<file path="src/rtl/gearbox_64_40_if.sv">
// Handshake bundle between the upstream 64-bit source, the 64->40 gearbox and the 40-bit SerDes side.
interface gearbox_64_40_if;
  logic        in_enable;
  logic [63:0] in_data;
  logic        in_datavalid;
  logic        out_idle;
  logic [39:0] out_data;
  logic        out_datavalid;
  logic        in_idle;
  logic        empty_save;

  modport master (
    output in_enable, in_data, in_datavalid, in_idle,
    input  out_idle, out_data, out_datavalid, empty_save
  );

  modport slave (
    input  in_enable, in_data, in_datavalid, in_idle,
    output out_idle, out_data, out_datavalid, empty_save
  );
endinterface

</file>
<file path="src/rtl/gearbox_64_40.sv">
// 64-bit to 40-bit byte gearbox over a 16-byte buffer; slot 0 (bits 7:0) is the oldest byte.
// Optional status outputs fill_level/overflow are built when GEARBOX_64_40_STATUS_EN is defined.
module gearbox_64_40 (
  input  logic           clk,
  input  logic           reset_n,
  gearbox_64_40_if.slave bus
`ifdef GEARBOX_64_40_STATUS_EN
  ,
  output logic [4:0]     fill_level,
  output logic           overflow
`endif
);

  logic [127:0] data_p0;
  logic [4:0]   fill_p0;
  logic [127:0] data_nxt;
  logic [127:0] shifted;
  logic [4:0]   fill_nxt;
  logic [4:0]   base;
  logic         pop;
  logic         push;
  logic         out_idle_w;

  // Overwrite eight byte slots starting at byte index slot with word.
  function automatic logic [127:0] place_word(input logic [127:0] buf_in,
                                              input logic [4:0]   slot,
                                              input logic [63:0]  word);
    logic [7:0]   sh;
    logic [127:0] mask;
    logic [127:0] data;
    sh   = {slot, 3'b000};
    mask = {64'h0, {64{1'b1}}} << sh;
    data = {64'h0, word} << sh;
    return (buf_in & ~mask) | data;
  endfunction

  assign out_idle_w        = (fill_p0 <= 5'd8);
  assign pop               = bus.in_enable & bus.in_idle & (fill_p0 >= 5'd5);
  assign push              = bus.in_enable & bus.in_datavalid & out_idle_w;
  assign bus.out_idle      = out_idle_w;
  assign bus.out_datavalid = pop;
  assign bus.out_data      = data_p0[39:0];
  assign bus.empty_save    = (fill_p0 == 5'd0);

  // Pop happens first, so a simultaneous push lands right behind the surviving bytes.
  always_comb begin
    shifted  = data_p0;
    base     = fill_p0;
    data_nxt = data_p0;
    fill_nxt = fill_p0;
    if (pop) begin
      shifted = data_p0 >> 40;
      base    = fill_p0 - 5'd5;
    end
    if (push) begin
      data_nxt = place_word(shifted, base, bus.in_data);
      fill_nxt = base + 5'd8;
    end else if (pop) begin
      data_nxt = shifted;
      fill_nxt = base;
    end
  end

  // Buffer/fill register stage
  always_ff @(posedge clk or negedge reset_n) begin
    if (!reset_n) begin
      data_p0 <= '0;
      fill_p0 <= '0;
    end else begin
      data_p0 <= data_nxt;
      fill_p0 <= fill_nxt;
    end
  end

`ifdef GEARBOX_64_40_STATUS_EN
  logic ovf_p0;

  // Sticky: any offered word the full buffer had to drop.
  always_ff @(posedge clk or negedge reset_n) begin
    if (!reset_n) begin
      ovf_p0 <= 1'b0;
    end else if (bus.in_enable & bus.in_datavalid & ~out_idle_w) begin
      ovf_p0 <= 1'b1;
    end
  end

  assign fill_level = fill_p0;
  assign overflow   = ovf_p0;
`endif

endmodule
</file>
<file path="src/flat_wrapper.sv">
// flat-port wrapper written by rule: the top's interface ports become plain ports
module gearbox_64_40_flat 
  (clk, reset_n, bus_in_enable, bus_in_data, bus_in_datavalid, bus_in_idle, bus_out_idle, bus_out_data, bus_out_datavalid, bus_empty_save);
  gearbox_64_40_if bus_i ();
  input  logic clk;
  input  logic reset_n;
  input wire logic [$bits(bus_i.in_enable)-1:0] bus_in_enable;
  input wire logic [$bits(bus_i.in_data)-1:0] bus_in_data;
  input wire logic [$bits(bus_i.in_datavalid)-1:0] bus_in_datavalid;
  input wire logic [$bits(bus_i.in_idle)-1:0] bus_in_idle;
  output wire logic [$bits(bus_i.out_idle)-1:0] bus_out_idle;
  output wire logic [$bits(bus_i.out_data)-1:0] bus_out_data;
  output wire logic [$bits(bus_i.out_datavalid)-1:0] bus_out_datavalid;
  output wire logic [$bits(bus_i.empty_save)-1:0] bus_empty_save;
  assign bus_i.in_enable = bus_in_enable;
  assign bus_i.in_data = bus_in_data;
  assign bus_i.in_datavalid = bus_in_datavalid;
  assign bus_i.in_idle = bus_in_idle;
  assign bus_out_idle = bus_i.out_idle;
  assign bus_out_data = bus_i.out_data;
  assign bus_out_datavalid = bus_i.out_datavalid;
  assign bus_empty_save = bus_i.empty_save;
  gearbox_64_40 u_core (.clk(clk), .reset_n(reset_n), .bus(bus_i));
endmodule
</file>
<file path="config.mk">
export PLATFORM = ihp-sg13g2
export DESIGN_NAME = gearbox_64_40_flat
export DESIGN_NICKNAME = d
export VERILOG_FILES = /design/src/rtl/gearbox_64_40_if.sv /design/src/rtl/gearbox_64_40.sv /design/src/flat_wrapper.sv
export SDC_FILE = /design/constraint.sdc
export NUM_CORES = 1
export LEC_CHECK = 0
export ABC_AREA = 1
export BUFFER_PORTS_ARGS = -buffer_cell sg13g2_buf_2
export CAP_MARGIN = 20
export CORE_UTILIZATION = 45
export DETAILED_ROUTE_END_ITERATION = 8
export SLEW_MARGIN = 10
export SYNTH_ARGS = -nofsm -noshare
export SYNTH_HDL_FRONTEND = slang
export SYNTH_SLANG_ARGS = --single-unit
</file>
<file path="constraint.sdc">
create_clock -name clk -period 4.4 [get_ports clk]
set_input_delay 0.44 -clock clk [delete_from_list [all_inputs] [get_ports clk]]
set_output_delay 0.44 -clock clk [all_outputs]
set_load 0.02 [all_outputs]
</file>
==> summary.md, run 1 <==
* **fraction of final layout cells with drive strength greater than 1** 12.1%
* **classification of the worst setup path** flip-flop to flip-flop
* **required time worst endpoint** 4.64 ns
* **number of hold violations in the final report** 0
* **Avg Vias per Cell** 6.57
* **MaxCap Viol Count** 0
* **Initial Utilization** 46.0%
* **DR vias** 10,458
* **post-layout minimum cycle time** 2.68 ns
* **worst hold-check path type** flip-flop to flip-flop
* **Rows** 51
* **share of the clock period used by the worst path** 61.0%
* **average cell area after synthesis** 12.2 µm²
* **# IOs** 112
* **fraction of power spent switching nets** 39.3%
* **setup repair after global routing missed its margin** false
* **residual antenna-violating net count after detailed routing** 0
* **Worst Setup Slack post-DPL** 1.70 ns
* **area of the die** 53,600 µm²
* **tap cell count** 0
* **First-pass DRT Iterations** 5
* **P_leak** 1240 nW
* **reg-to-reg critical path startpoint** u_core.fill_p0[0]$_DFFE_PN0P_
* **maximum number of pins on one net before global-route repair** 17
* **IO buf count** 111
* **fin util** 51.4%
* **post-DP HPWL** 43.2 mm
* **GRT overflow** 0
* **Netlist cell types** 26
* **worst hold slack** 0.289 ns
* **Post-Synthesis Cells** 1,428
* **number of global-route vias before repair** 10,040
* **DIE WIDTH** 231 µm
* **Worst setup EP type** flip-flop
* **Antenna Diode Count** 0
* **CTS H-tree lvls** 5
* **floorplan die height** 231 µm
* **Seq cells post-synth** 133
* **internal power** 4.28 mW
* **P_sw** 2.78 mW
* **CTS Hold Bufs** 0
* **number of warnings issued by yosys** 1
* **post-CTS setup buffer count** 0
* **clk sinks** 133
* **Reg2Reg Depth** 15
* **clock power share** 21.9%
* **headroom to the max-slew limit** 72.3%
* **Critical Path Fanout Max** 8
* **result of the run** complete, but fails checks
* **CTS tree** done
* **maximum root-to-sink buffer count** 3
* **reg-to-reg setup timing slack** 1.72 ns
* **post-CTS clock slew at the launch and capture registers of the worst setup and hold paths** 0.03 ns
* **reg-to-reg critical path endpoint** u_core.data_p0[8]$_DFFE_PN0P_
* **filler cell count in the final layout** 2,309
* **Fmax** 372 MHz
* **initial drt markers** 894
* **total standard cell area after synthesis** 17,400 µm²
* **CTS root buf** sg13g2_buf_8
* **leading cell types by total area after synthesis** sg13g2_dfrbpq_1 (38%), sg13g2_nand2_1 (20%), sg13g2_nand3_1 (11%), sg13g2_o21ai_1 (4.9%), sg13g2_a21oi_1 (4.7%)
* **area growth from synthesis to layout** 11.7%
* **measured slew at the worst slew-check pin** 0.695 ns
* **gp weighted congestion** 0.600
* **biggest area consumer among synthesized cells** sg13g2_dfrbpq_1
* **worst path setup slack after routing** 1.72 ns
* **Fin Clk Skew** 0.00845 ns
* **Worst Hold End** u_core.data_p0[0]$_DFFE_PN0P_
* **number of slew-limit violations in the final report** 0
* **violated checks** max-fanout violations
* **DRC violation count after routing** 0
* **number of buffers inserted during clock tree synthesis** 49
* **core region area** 37,800 µm²
* **fraction of power consumed by combinational cells** 42.7%
* **GRT Overall Usage** 12.8%
* **Flop pwr share** 35.4%
* **number of nets in the synthesized netlist** 1,497
* **clock network latency to the later pin of the worst-skew pair** 0.37 ns
* **initial antenna violation count** 0
* **WL per Instance** 33.1 µm
* **number of gates given a new drive strength after cts** 0
* **Setup crit start kind** flip-flop
* **first-pass GRT wire length** 76.2 mm
* **depth of the worst hold-timing path** 2
* **Yosys top cell area share** 37.5%
* **Total Wirelength** 52.6 mm
* **# placed instances** 1,537
* **total power per unit cell area** 363 nW/µm²
* **Critical Path AT** 2.92 ns
* **sequential area share after synthesis** 37.5%
* **net count of the finished layout** 1,657
* **non-filler cells in the finished layout** 1,591
* **# setup viols final** 0
* **Peak supply drop** 11,400 µV
* **final total negative setup slack** 0 ns
* **Hold Path Origin** u_core.data_p0[0]$_DFFE_PN0P_
* **number of max-fanout violations in the final report** 1
==> power by group through the flow <==
stage | sequential [mW] | combinational, mW | clock (mW)
after global placement | 2.51 | 2.89 | 0
after global routing | 2.54 | 3.27 | 1.60
after CTS | 2.50 | 2.91 | 1.54
after floorplan | 2.43 | 2.14 | 0
after detailed placement | 2.51 | 2.90 | 0
final | 2.50 | 3.01 | 1.54
==> layout make-up <==
cell class              count  area (µm²)  area share (%)
flip-flops and latches    133        6520            33.6
clock buffers              49        1500            7.75
repair buffers            241        1950            10.0
inverters                  91         533            2.75
clock inverters             5        27.2           0.140
multi-input cells        1072        8880            45.8
==> state kept, by name, indices dropped and copies added, names as in the netlist <==
| register | count |
|---|---|
| u_core.fill_p0 | 5 |
| u_core.data_p0 | 128 |
==> metal layers <==
layer / track usage [%] / vias up / routed length [µm]
Metal3: 22.2 / 524 / 25700
Metal4: 0.655 / 32 / 3850
Metal5: 0.0642 / - / 216
Metal1: - / 5020 / -
Metal2: 28.9 / 4882 / 22900
==> metrics by stage <==
stage,area [µm²],power (mW)
6_report,19400,7.06
2_1_floorplan,17400,4.57
3_3_place_gp,17900,5.40
3_5_place_dp,17900,5.41
5_1_grt,19400,7.40
4_1_cts,19400,6.96
==> worst max-delay path by stage <==
stage / startpoint / end / slack, ns
after global routing: u_core.fill_p0[0]$_DFFE_PN0P_ / u_core.data_p0[12]$_DFFE_PN0P_ / 1.53
after detailed placement: bus_in_enable / u_core.data_p0[8]$_DFFE_PN0P_ / 1.70
after floorplan: bus_in_idle / u_core.data_p0[106]$_DFFE_PN0P_ / 2.79
final: u_core.fill_p0[0]$_DFFE_PN0P_ / u_core.data_p0[8]$_DFFE_PN0P_ / 1.72
after global placement: bus_in_enable / u_core.data_p0[44]$_DFFE_PN0P_ / 1.72
after CTS: u_core.fill_p0[0]$_DFFE_PN0P_ / u_core.data_p0[107]$_DFFE_PN0P_ / 1.83
==> critical path, cell delays in order, from the launching register on <==
cell	delay, ns
sg13g2_dfrbpq_1	0.19
sg13g2_inv_1	0.08
sg13g2_nand2_2	0.09
sg13g2_nand2_2	0.05
sg13g2_nand3_1	0.14
sg13g2_nand2_2	0.12
sg13g2_nor2b_2	0.07
sg13g2_xnor2_1	0.26
sg13g2_nor2_2	0.28
sg13g2_buf_1	0.25
sg13g2_buf_1	0.26
sg13g2_nand3_1	0.36
sg13g2_inv_2	0.07
sg13g2_buf_1	0.18
sg13g2_nand2_1	0.09
sg13g2_o21ai_1	0.05
==> cell usage in the layout, fill, tap and decap left out, drive strengths merged <==
cell type and n:
a21o 4, a21oi 91, a221oi 6, a22oi 22, buf 290, dfrbpq 133
inv 96, nand2 502, nand2b 28, nand3 202, nand3b 8, nor2 85
nor2b 25, nor3 2, o21ai 93, xnor2 4
==> cells in the mapped netlist <==
cell type and number:
sg13g2_inv_4 3, sg13g2_inv_8 1, sg13g2_nor3_1 2, sg13g2_o21ai_1 93
sg13g2_a221oi_1 6, sg13g2_nor2b_1 24, sg13g2_nand3b_1 8, sg13g2_nor2_1 76
sg13g2_nand2_2 12, sg13g2_nor2b_2 1, sg13g2_nand2_1 490, sg13g2_a21oi_1 90
sg13g2_a21oi_2 1, sg13g2_buf_1 65, sg13g2_buf_4 24, sg13g2_buf_8 16
sg13g2_buf_2 27, sg13g2_inv_1 82, sg13g2_nand3_1 202, sg13g2_dfrbpq_1 133
sg13g2_xnor2_1 4, sg13g2_inv_2 5, sg13g2_nor2_2 9, sg13g2_a21o_1 4
sg13g2_nand2b_1 28, sg13g2_a22oi_1 22
==> cell families (layout without fill, tap and decap cells) <==
kind of cell           count (synthesis)  after routing  synth area share [%]
AO/OA/AOI/OAI                        216            216                  11.8
XOR/XNOR                               4              4                 0.334
buffers and inverters                223            386                  11.4
flip-flops                           133            133                  37.5
AND/OR/NAND/NOR                      852            852                  39.0
Power figures use the tool's default switching activity.
==> inputs of run 2 (changes only) <==
clock period = 2.5 ns   (was 4.4 ns; I/O delays follow)
==> run 2 against run 1 <==
  * Combinational power is 79% higher
  * The run still ends with max-fanout violations unresolved
  * Register-to-register slack worse by 1.5 ns
  * Fmax is 19% higher
  * Worst hold slack worse by 0.14 ns
  * Clock skew is 0.0037 ns higher
  * Critical path type unchanged
  * Sequential cell count stayed put
  * Largest power group unchanged
==> summary.md, run 2 (same netlist as run 1, synthesis figures left out) <==
* **max FFs per register** 128
* **GRT Overall Usage** 12.8%
* **gp weighted congestion** 0.573
* **tap cell count** 0
* **P_leak** 1220 nW
* **non-filler cells in the finished layout** 1,602
* **classification of the worst setup path** flip-flop to flip-flop
* **net count of the finished layout** 1,668
* **area of the die** 53,600 µm²
* **Fin Clk Skew** 0.0122 ns
* **CTS H-tree lvls** 5
* **share of the clock period used by the worst path** 90.3%
* **final total negative setup slack** 0 ns
* **clk sinks** 133
* **number of hold violations in the final report** 0
* **DRC violation count after routing** 0
* **worst hold-check path type** primary input to flip-flop
* **Worst setup EP type** flip-flop
* **CP max stage cell** sg13g2_xnor2_1
* **post-CTS clock slew at the launch and capture registers of the worst setup and hold paths** 0.03 ns
* **Total Wirelength** 52.6 mm
* **IO buf count** 111
* **capture point of the critical path** u_core.data_p0[54]$_DFFE_PN0P_
* **residual antenna-violating net count after detailed routing** 0
* **number of gates given a new drive strength after cts** 0
* **measured slew at the worst slew-check pin** 0.470 ns
* **CTS root buf** sg13g2_buf_8
* **total power per unit cell area** 643 nW/µm²
* **DR vias** 10,509
* **fraction of final layout cells with drive strength greater than 1** 12.7%
* **top flop regs** u_core.data_p0: 128 flops, u_core.fill_p0: 5 flops
* **WL per Instance** 32.8 µm
* **most common cell after layout, fill and taps aside** sg13g2_nand2_1
* **Reg2Reg Depth** 13
* **Hold Path Origin** bus_in_datavalid
* **clock power share** 21.8%
* **CTS tree** done
* **Critical Path Fanout Max** 8
* **setup repair after global routing missed its margin** false
* **filler cell count in the final layout** 2,332
* **Critical Path AT** 2.50 ns
* **initial drt markers** 898
* **critical path's most frequent cell** sg13g2_nand3_1
* **list of cells traversed by the critical path** inv_1, nand2_2, nand2_2, nand3_1, nand3_1, xnor2_1, buf_1, buf_1, buf_1, nand3_1, nand3_1, nand3_1, nand2_1
* **area growth from synthesis to layout** 12.3%
* **Initial Utilization** 46.0%
* **register ranked first by flip-flop count** u_core.data_p0
* **Peak supply drop** 13,000 µV
* **GRT overflow** 0
* **fraction of power consumed by combinational cells** 43.1%
* **number of slew-limit violations in the final report** 0
* **worst hold slack** 0.147 ns
* **maximum root-to-sink buffer count** 3
* **reg-to-reg critical path endpoint** u_core.data_p0[54]$_DFFE_PN0P_
* **fraction of power spent switching nets** 39.6%
* **Avg Vias per Cell** 6.56
* **core region area** 37,800 µm²
* **Rows** 51
* **First-pass DRT Iterations** 5
* **number of max-fanout violations in the final report** 1
* **DIE WIDTH** 231 µm
* **violated checks** max-fanout violations
* **# setup viols final** 0
* **Flop pwr share** 35.1%
* **CTS Hold Bufs** 0
* **first-pass GRT wire length** 76.3 mm
* **P_sw** 4.97 mW
* **internal power** 7.57 mW
* **max incr delay on CP** 0.30 ns
* **post-DP HPWL** 43.4 mm
* **Fmax** 443 MHz
* **Antenna Diode Count** 0
* **MaxCap Viol Count** 0
* **maximum number of pins on one net before global-route repair** 17
* **post-layout minimum cycle time** 2.26 ns
* **post-CTS setup buffer count** 0
* **# IOs** 112
* **result of the run** complete, but fails checks
* **initial antenna violation count** 0
* **reg-to-reg critical path startpoint** u_core.fill_p0[0]$_DFFE_PN0P_
* **clock network latency to the later pin of the worst-skew pair** 0.38 ns
* **# placed instances** 1,548
* **reg-to-reg setup timing slack** 0.24 ns
* **headroom to the max-slew limit** 81.3%
* **commonest non-fill, non-tap cells in the layout** sg13g2_nand2_1 (490), sg13g2_nand3_1 (202), sg13g2_dfrbpq_1 (133)
* **Setup crit start kind** flip-flop
* **number of buffers inserted during clock tree synthesis** 49
* **required time worst endpoint** 2.75 ns
* **launch point of the critical path** u_core.fill_p0[0]$_DFFE_PN0P_
* **number of global-route vias before repair** 10,153
* **floorplan die height** 231 µm
## run 2: power groups by stage
stage / Combinational (mW) / Clock, mW / Sequential (mW)
floorplan: 3.76 / 0 / 4.28
global placement: 5.17 / 0 / 4.42
detailed placement: 5.20 / 0 / 4.42
CTS: 5.22 / 2.73 / 4.40
global route: 5.85 / 2.84 / 4.46
finish: 5.40 / 2.74 / 4.40
## run 2: worst min path at each step
stage	to	cells past startpoint
3_3_place_gp	u_core.data_p0[0]$_DFFE_PN0P_	2
5_1_grt	u_core.fill_p0[3]$_DFFE_PN0P_	3
3_5_place_dp	u_core.data_p0[125]$_DFFE_PN0P_	2
6_report	u_core.fill_p0[3]$_DFFE_PN0P_	3
4_1_cts	u_core.fill_p0[3]$_DFFE_PN0P_	3
2_1_floorplan	u_core.data_p0[127]$_DFFE_PN0P_	2
## run 2: through the flow
step	utilization (%)	setup slack [ns]	area [µm²]	total power, mW
after floorplan	-	0.934	17400	8.04
after global placement	47.6	0.309	18000	9.59
after detailed placement	47.6	0.310	18000	9.62
after CTS	51.7	0.307	19500	12.4
after global routing	51.7	0.0250	19500	13.1
final	51.7	0.244	19500	12.5
## run 2: final cells by class
class                           instances  area [µm²]  share of cell area (%)
Timing Repair Buffer                  252        2050                    10.5
Clock buffer                           49        1500                    7.71
Clock inverter                          5        27.2                   0.139
Sequential cell                       133        6520                    33.4
Multi-Input combinational cell       1072        8880                    45.5
Inverter                               91         533                    2.73
## run 2: critical path: cells and delay by family (launching register included)
kind	cells	cell delay [ns]
and+or+nand+nor	8	0.94
buffers and inverters	4	0.71
xor gates and xnor gates	1	0.30
DFF	1	0.20
## run 2: metal layers
layer   global-route usage [%]  share of wire (%)  wire, µm  vias up
Metal5                       0               0.29       155        -
Metal1                       -                  -         -     5046
Metal4                   0.356                6.1      3210       26
Metal3                    22.8                 50     26200      463
Metal2                    28.5                 44     23100     4974
==> inputs of run 3 (changes only) <==
CORE_ASPECT_RATIO = 0.8   (was default)
==> run 3 against run 2 <==
  * The run still ends with max-fanout violations unresolved
  * Global-route usage about the same
  * Cell count is 0.56% higher
  * Fmax down 2.5%
  * Largest cell class unchanged
  * Largest power group unchanged
  * Combinational power up 1%
  * Non-clock buffer count is 9 higher
  * Worst hold slack improved by 0.0036 ns
  * Setup slack worse by 0.058 ns
  * Count of clock-buffer cells in the layout unchanged
  * Cell area grew 0.50%
  * First-iteration DRC count fell by 18%
  * Via count fell by 0.58%
  * Utilization down 0.27 points
==> summary.md, run 3 (same netlist as run 1, synthesis figures left out) <==
* **top flop regs** u_core.data_p0: 128 flops, u_core.fill_p0: 5 flops
* **Fmax** 432 MHz
* **floorplan die height** 211 µm
* **gp weighted congestion** 0.586
* **post-layout minimum cycle time** 2.31 ns
* **register ranked first by flip-flop count** u_core.data_p0
* **share of the clock period used by the worst path** 92.6%
* **final total negative setup slack** 0 ns
* **Worst Setup Slack post-DPL** 0.349 ns
* **final std cell area, no fill** 19,600 µm²
* **IO buf count** 111
* **# setup viols final** 0
* **net count of the finished layout** 1,677
* **maximum root-to-sink buffer count** 3
* **WL per Instance** 32.7 µm
* **Fin Clk Skew** 0.0161 ns
* **first-pass GRT wire length** 76.4 mm
* **classification of the worst setup path** flip-flop to primary output
* **result of the run** complete, but fails checks
* **required time worst endpoint** 2.25 ns
* **Placed Instance Area** 18,100 µm²
* **CTS tree** done
* **residual antenna-violating net count after detailed routing** 0
* **area growth from synthesis to layout** 12.9%
* **initial antenna violation count** 0
* **post-CTS clock slew at the launch and capture registers of the worst setup and hold paths** 0.03 ns
* **clk sinks** 133
* **post-DP HPWL** 43.4 mm
* **post-CTS setup buffer count** 0
* **headroom to the max-slew limit** 72.5%
* **Worst setup EP type** primary output
* **Critical Path AT** 2.06 ns
* **number of hold violations in the final report** 0
* **DIE WIDTH** 255 µm
* **number of global-route vias before repair** 10,248
* **tap cell count** 0
* **Peak supply drop** 21,400 µV
* **CTS H-tree lvls** 5
* **GRT overflow** 0
* **initial drt markers** 733
* **GRT Overall Usage** 12.8%
* **worst path setup slack after routing** 0.185 ns
* **measured slew at the worst slew-check pin** 0.690 ns
* **clock network latency to the later pin of the worst-skew pair** 0.38 ns
* **Total Wirelength** 52.7 mm
* **setup repair after global routing missed its margin** false
* **max FFs per register** 128
* **core region area** 38,100 µm²
* **P_leak** 1250 nW
* **total power per unit cell area** 641 nW/µm²
* **Avg Vias per Cell** 6.49
* **most common cell after layout, fill and taps aside** sg13g2_nand2_1
* **worst hold-check path type** primary input to flip-flop
* **DRC violation count after routing** 0
* **area of the die** 53,700 µm²
* **fraction of final layout cells with drive strength greater than 1** 12.5%
* **Setup crit start kind** flip-flop
* **Antenna Diode Count** 0
* **number of slew-limit violations in the final report** 0
* **Rows** 46
* **commonest non-fill, non-tap cells in the layout** sg13g2_nand2_1 (490), sg13g2_nand3_1 (202), sg13g2_buf_1 (140)
* **MaxCap Viol Count** 0
* **maximum number of pins on one net before global-route repair** 17
* **CTS Hold Bufs** 0
* **CTS root buf** sg13g2_buf_8
* **Critical Path Fanout Max** 8
* **Initial Utilization** 45.6%
* **DR vias** 10,448
* **violated checks** max-fanout violations
* **number of buffers inserted during clock tree synthesis** 49
* **First-pass DRT Iterations** 5
* **number of max-fanout violations in the final report** 1
* **filler cell count in the final layout** 2,314
* **# IOs** 112
## run 3: cell count changes in the layout (fill, tap and decap cells not counted), sizes merged
cell	previous run	this run
buf	301	310
## run 3: worst paths after layout
check | from | end | slack (ns) | cells past startpoint
worst max-delay path | u_core.fill_p0[0]$_DFFE_PN0P_ | bus_out_datavalid | 0.19 | 12
worst min-delay path | bus_in_data[0] | u_core.data_p0[0]$_DFFE_PN0P_ | 0.15 | 3
worst max register to register | u_core.fill_p0[0]$_DFFE_PN0P_ | u_core.data_p0[65]$_DFFE_PN0P_ | 0.22 | 14
worst min register to register | u_core.data_p0[4]$_DFFE_PN0P_ | u_core.data_p0[4]$_DFFE_PN0P_ | 0.29 | 2
max in group asynchronous | reset_n | u_core.data_p0[61]$_DFFE_PN0P_ | 1.50 | 4
min in group asynchronous | reset_n | u_core.data_p0[93]$_DFFE_PN0P_ | 0.18 | 1
## run 3: per-stage QoR
| step | hold WS, ns | instances | power [mW] | utilization [%] |
|---|---|---|---|---|
| floorplan | 0.269 | 1428 | 8.04 | - |
| global placement | 0.281 | 1557 | 9.62 | 47.4 |
| detailed placement | 0.285 | 1557 | 9.62 | 47.4 |
| CTS | 0.110 | 1611 | 12.4 | 51.4 |
| global route | 0.110 | 1611 | 13.1 | 51.4 |
| finish | 0.150 | 1611 | 12.6 | 51.4 |
## run 3: report_power, final
| group | total, mW | switching, mW | internal, mW |
|---|---|---|---|
| Combinational | 5.46 | 3.83 | 1.63 |
| Sequential | 4.38 | 0.286 | 4.09 |
| Clock | 2.73 | 0.824 | 1.90 |
| Total | 12.6 | 4.94 | 7.63 |
## run 3: what timing repair did
action,4_1_cts,5_1_grt
gates resized for setup,0,3
hold endpoints to repair,0,0
setup endpoints to repair,0,1
## run 3: worst max-delay path, cell delays in order, from the launching register on
cell             delay [ns]
sg13g2_dfrbpq_1        0.20
sg13g2_inv_1           0.08
sg13g2_nand2_2         0.06
sg13g2_nand2_2         0.06
sg13g2_nand3_1         0.08
sg13g2_nand2_2         0.17
sg13g2_buf_2           0.16
sg13g2_inv_1           0.06
sg13g2_buf_1           0.19
sg13g2_buf_4           0.19
sg13g2_buf_1           0.16
sg13g2_buf_2           0.17
sg13g2_buf_2           0.13
## run 3: layout make-up
cell class	count	area, µm²	share of cell area, %
repair buffers	261	2150	11.0
clock buffers	49	1500	7.67
multi-input cells	1072	8880	45.3
flip-flops and latches	133	6520	33.2
clock inverters	5	27.2	0.139
inverters	91	533	2.72
## run 3: metal layers
| metal | vias up | track usage, % | wire (µm) |
|---|---|---|---|
| Metal1 | 5054 | - | - |
| Metal2 | 4901 | 26.3 | 21700 |
| Metal3 | 446 | 24.3 | 27600 |
| Metal4 | 47 | 0.186 | 2700 |
| Metal5 | - | 0.450 | 750 |
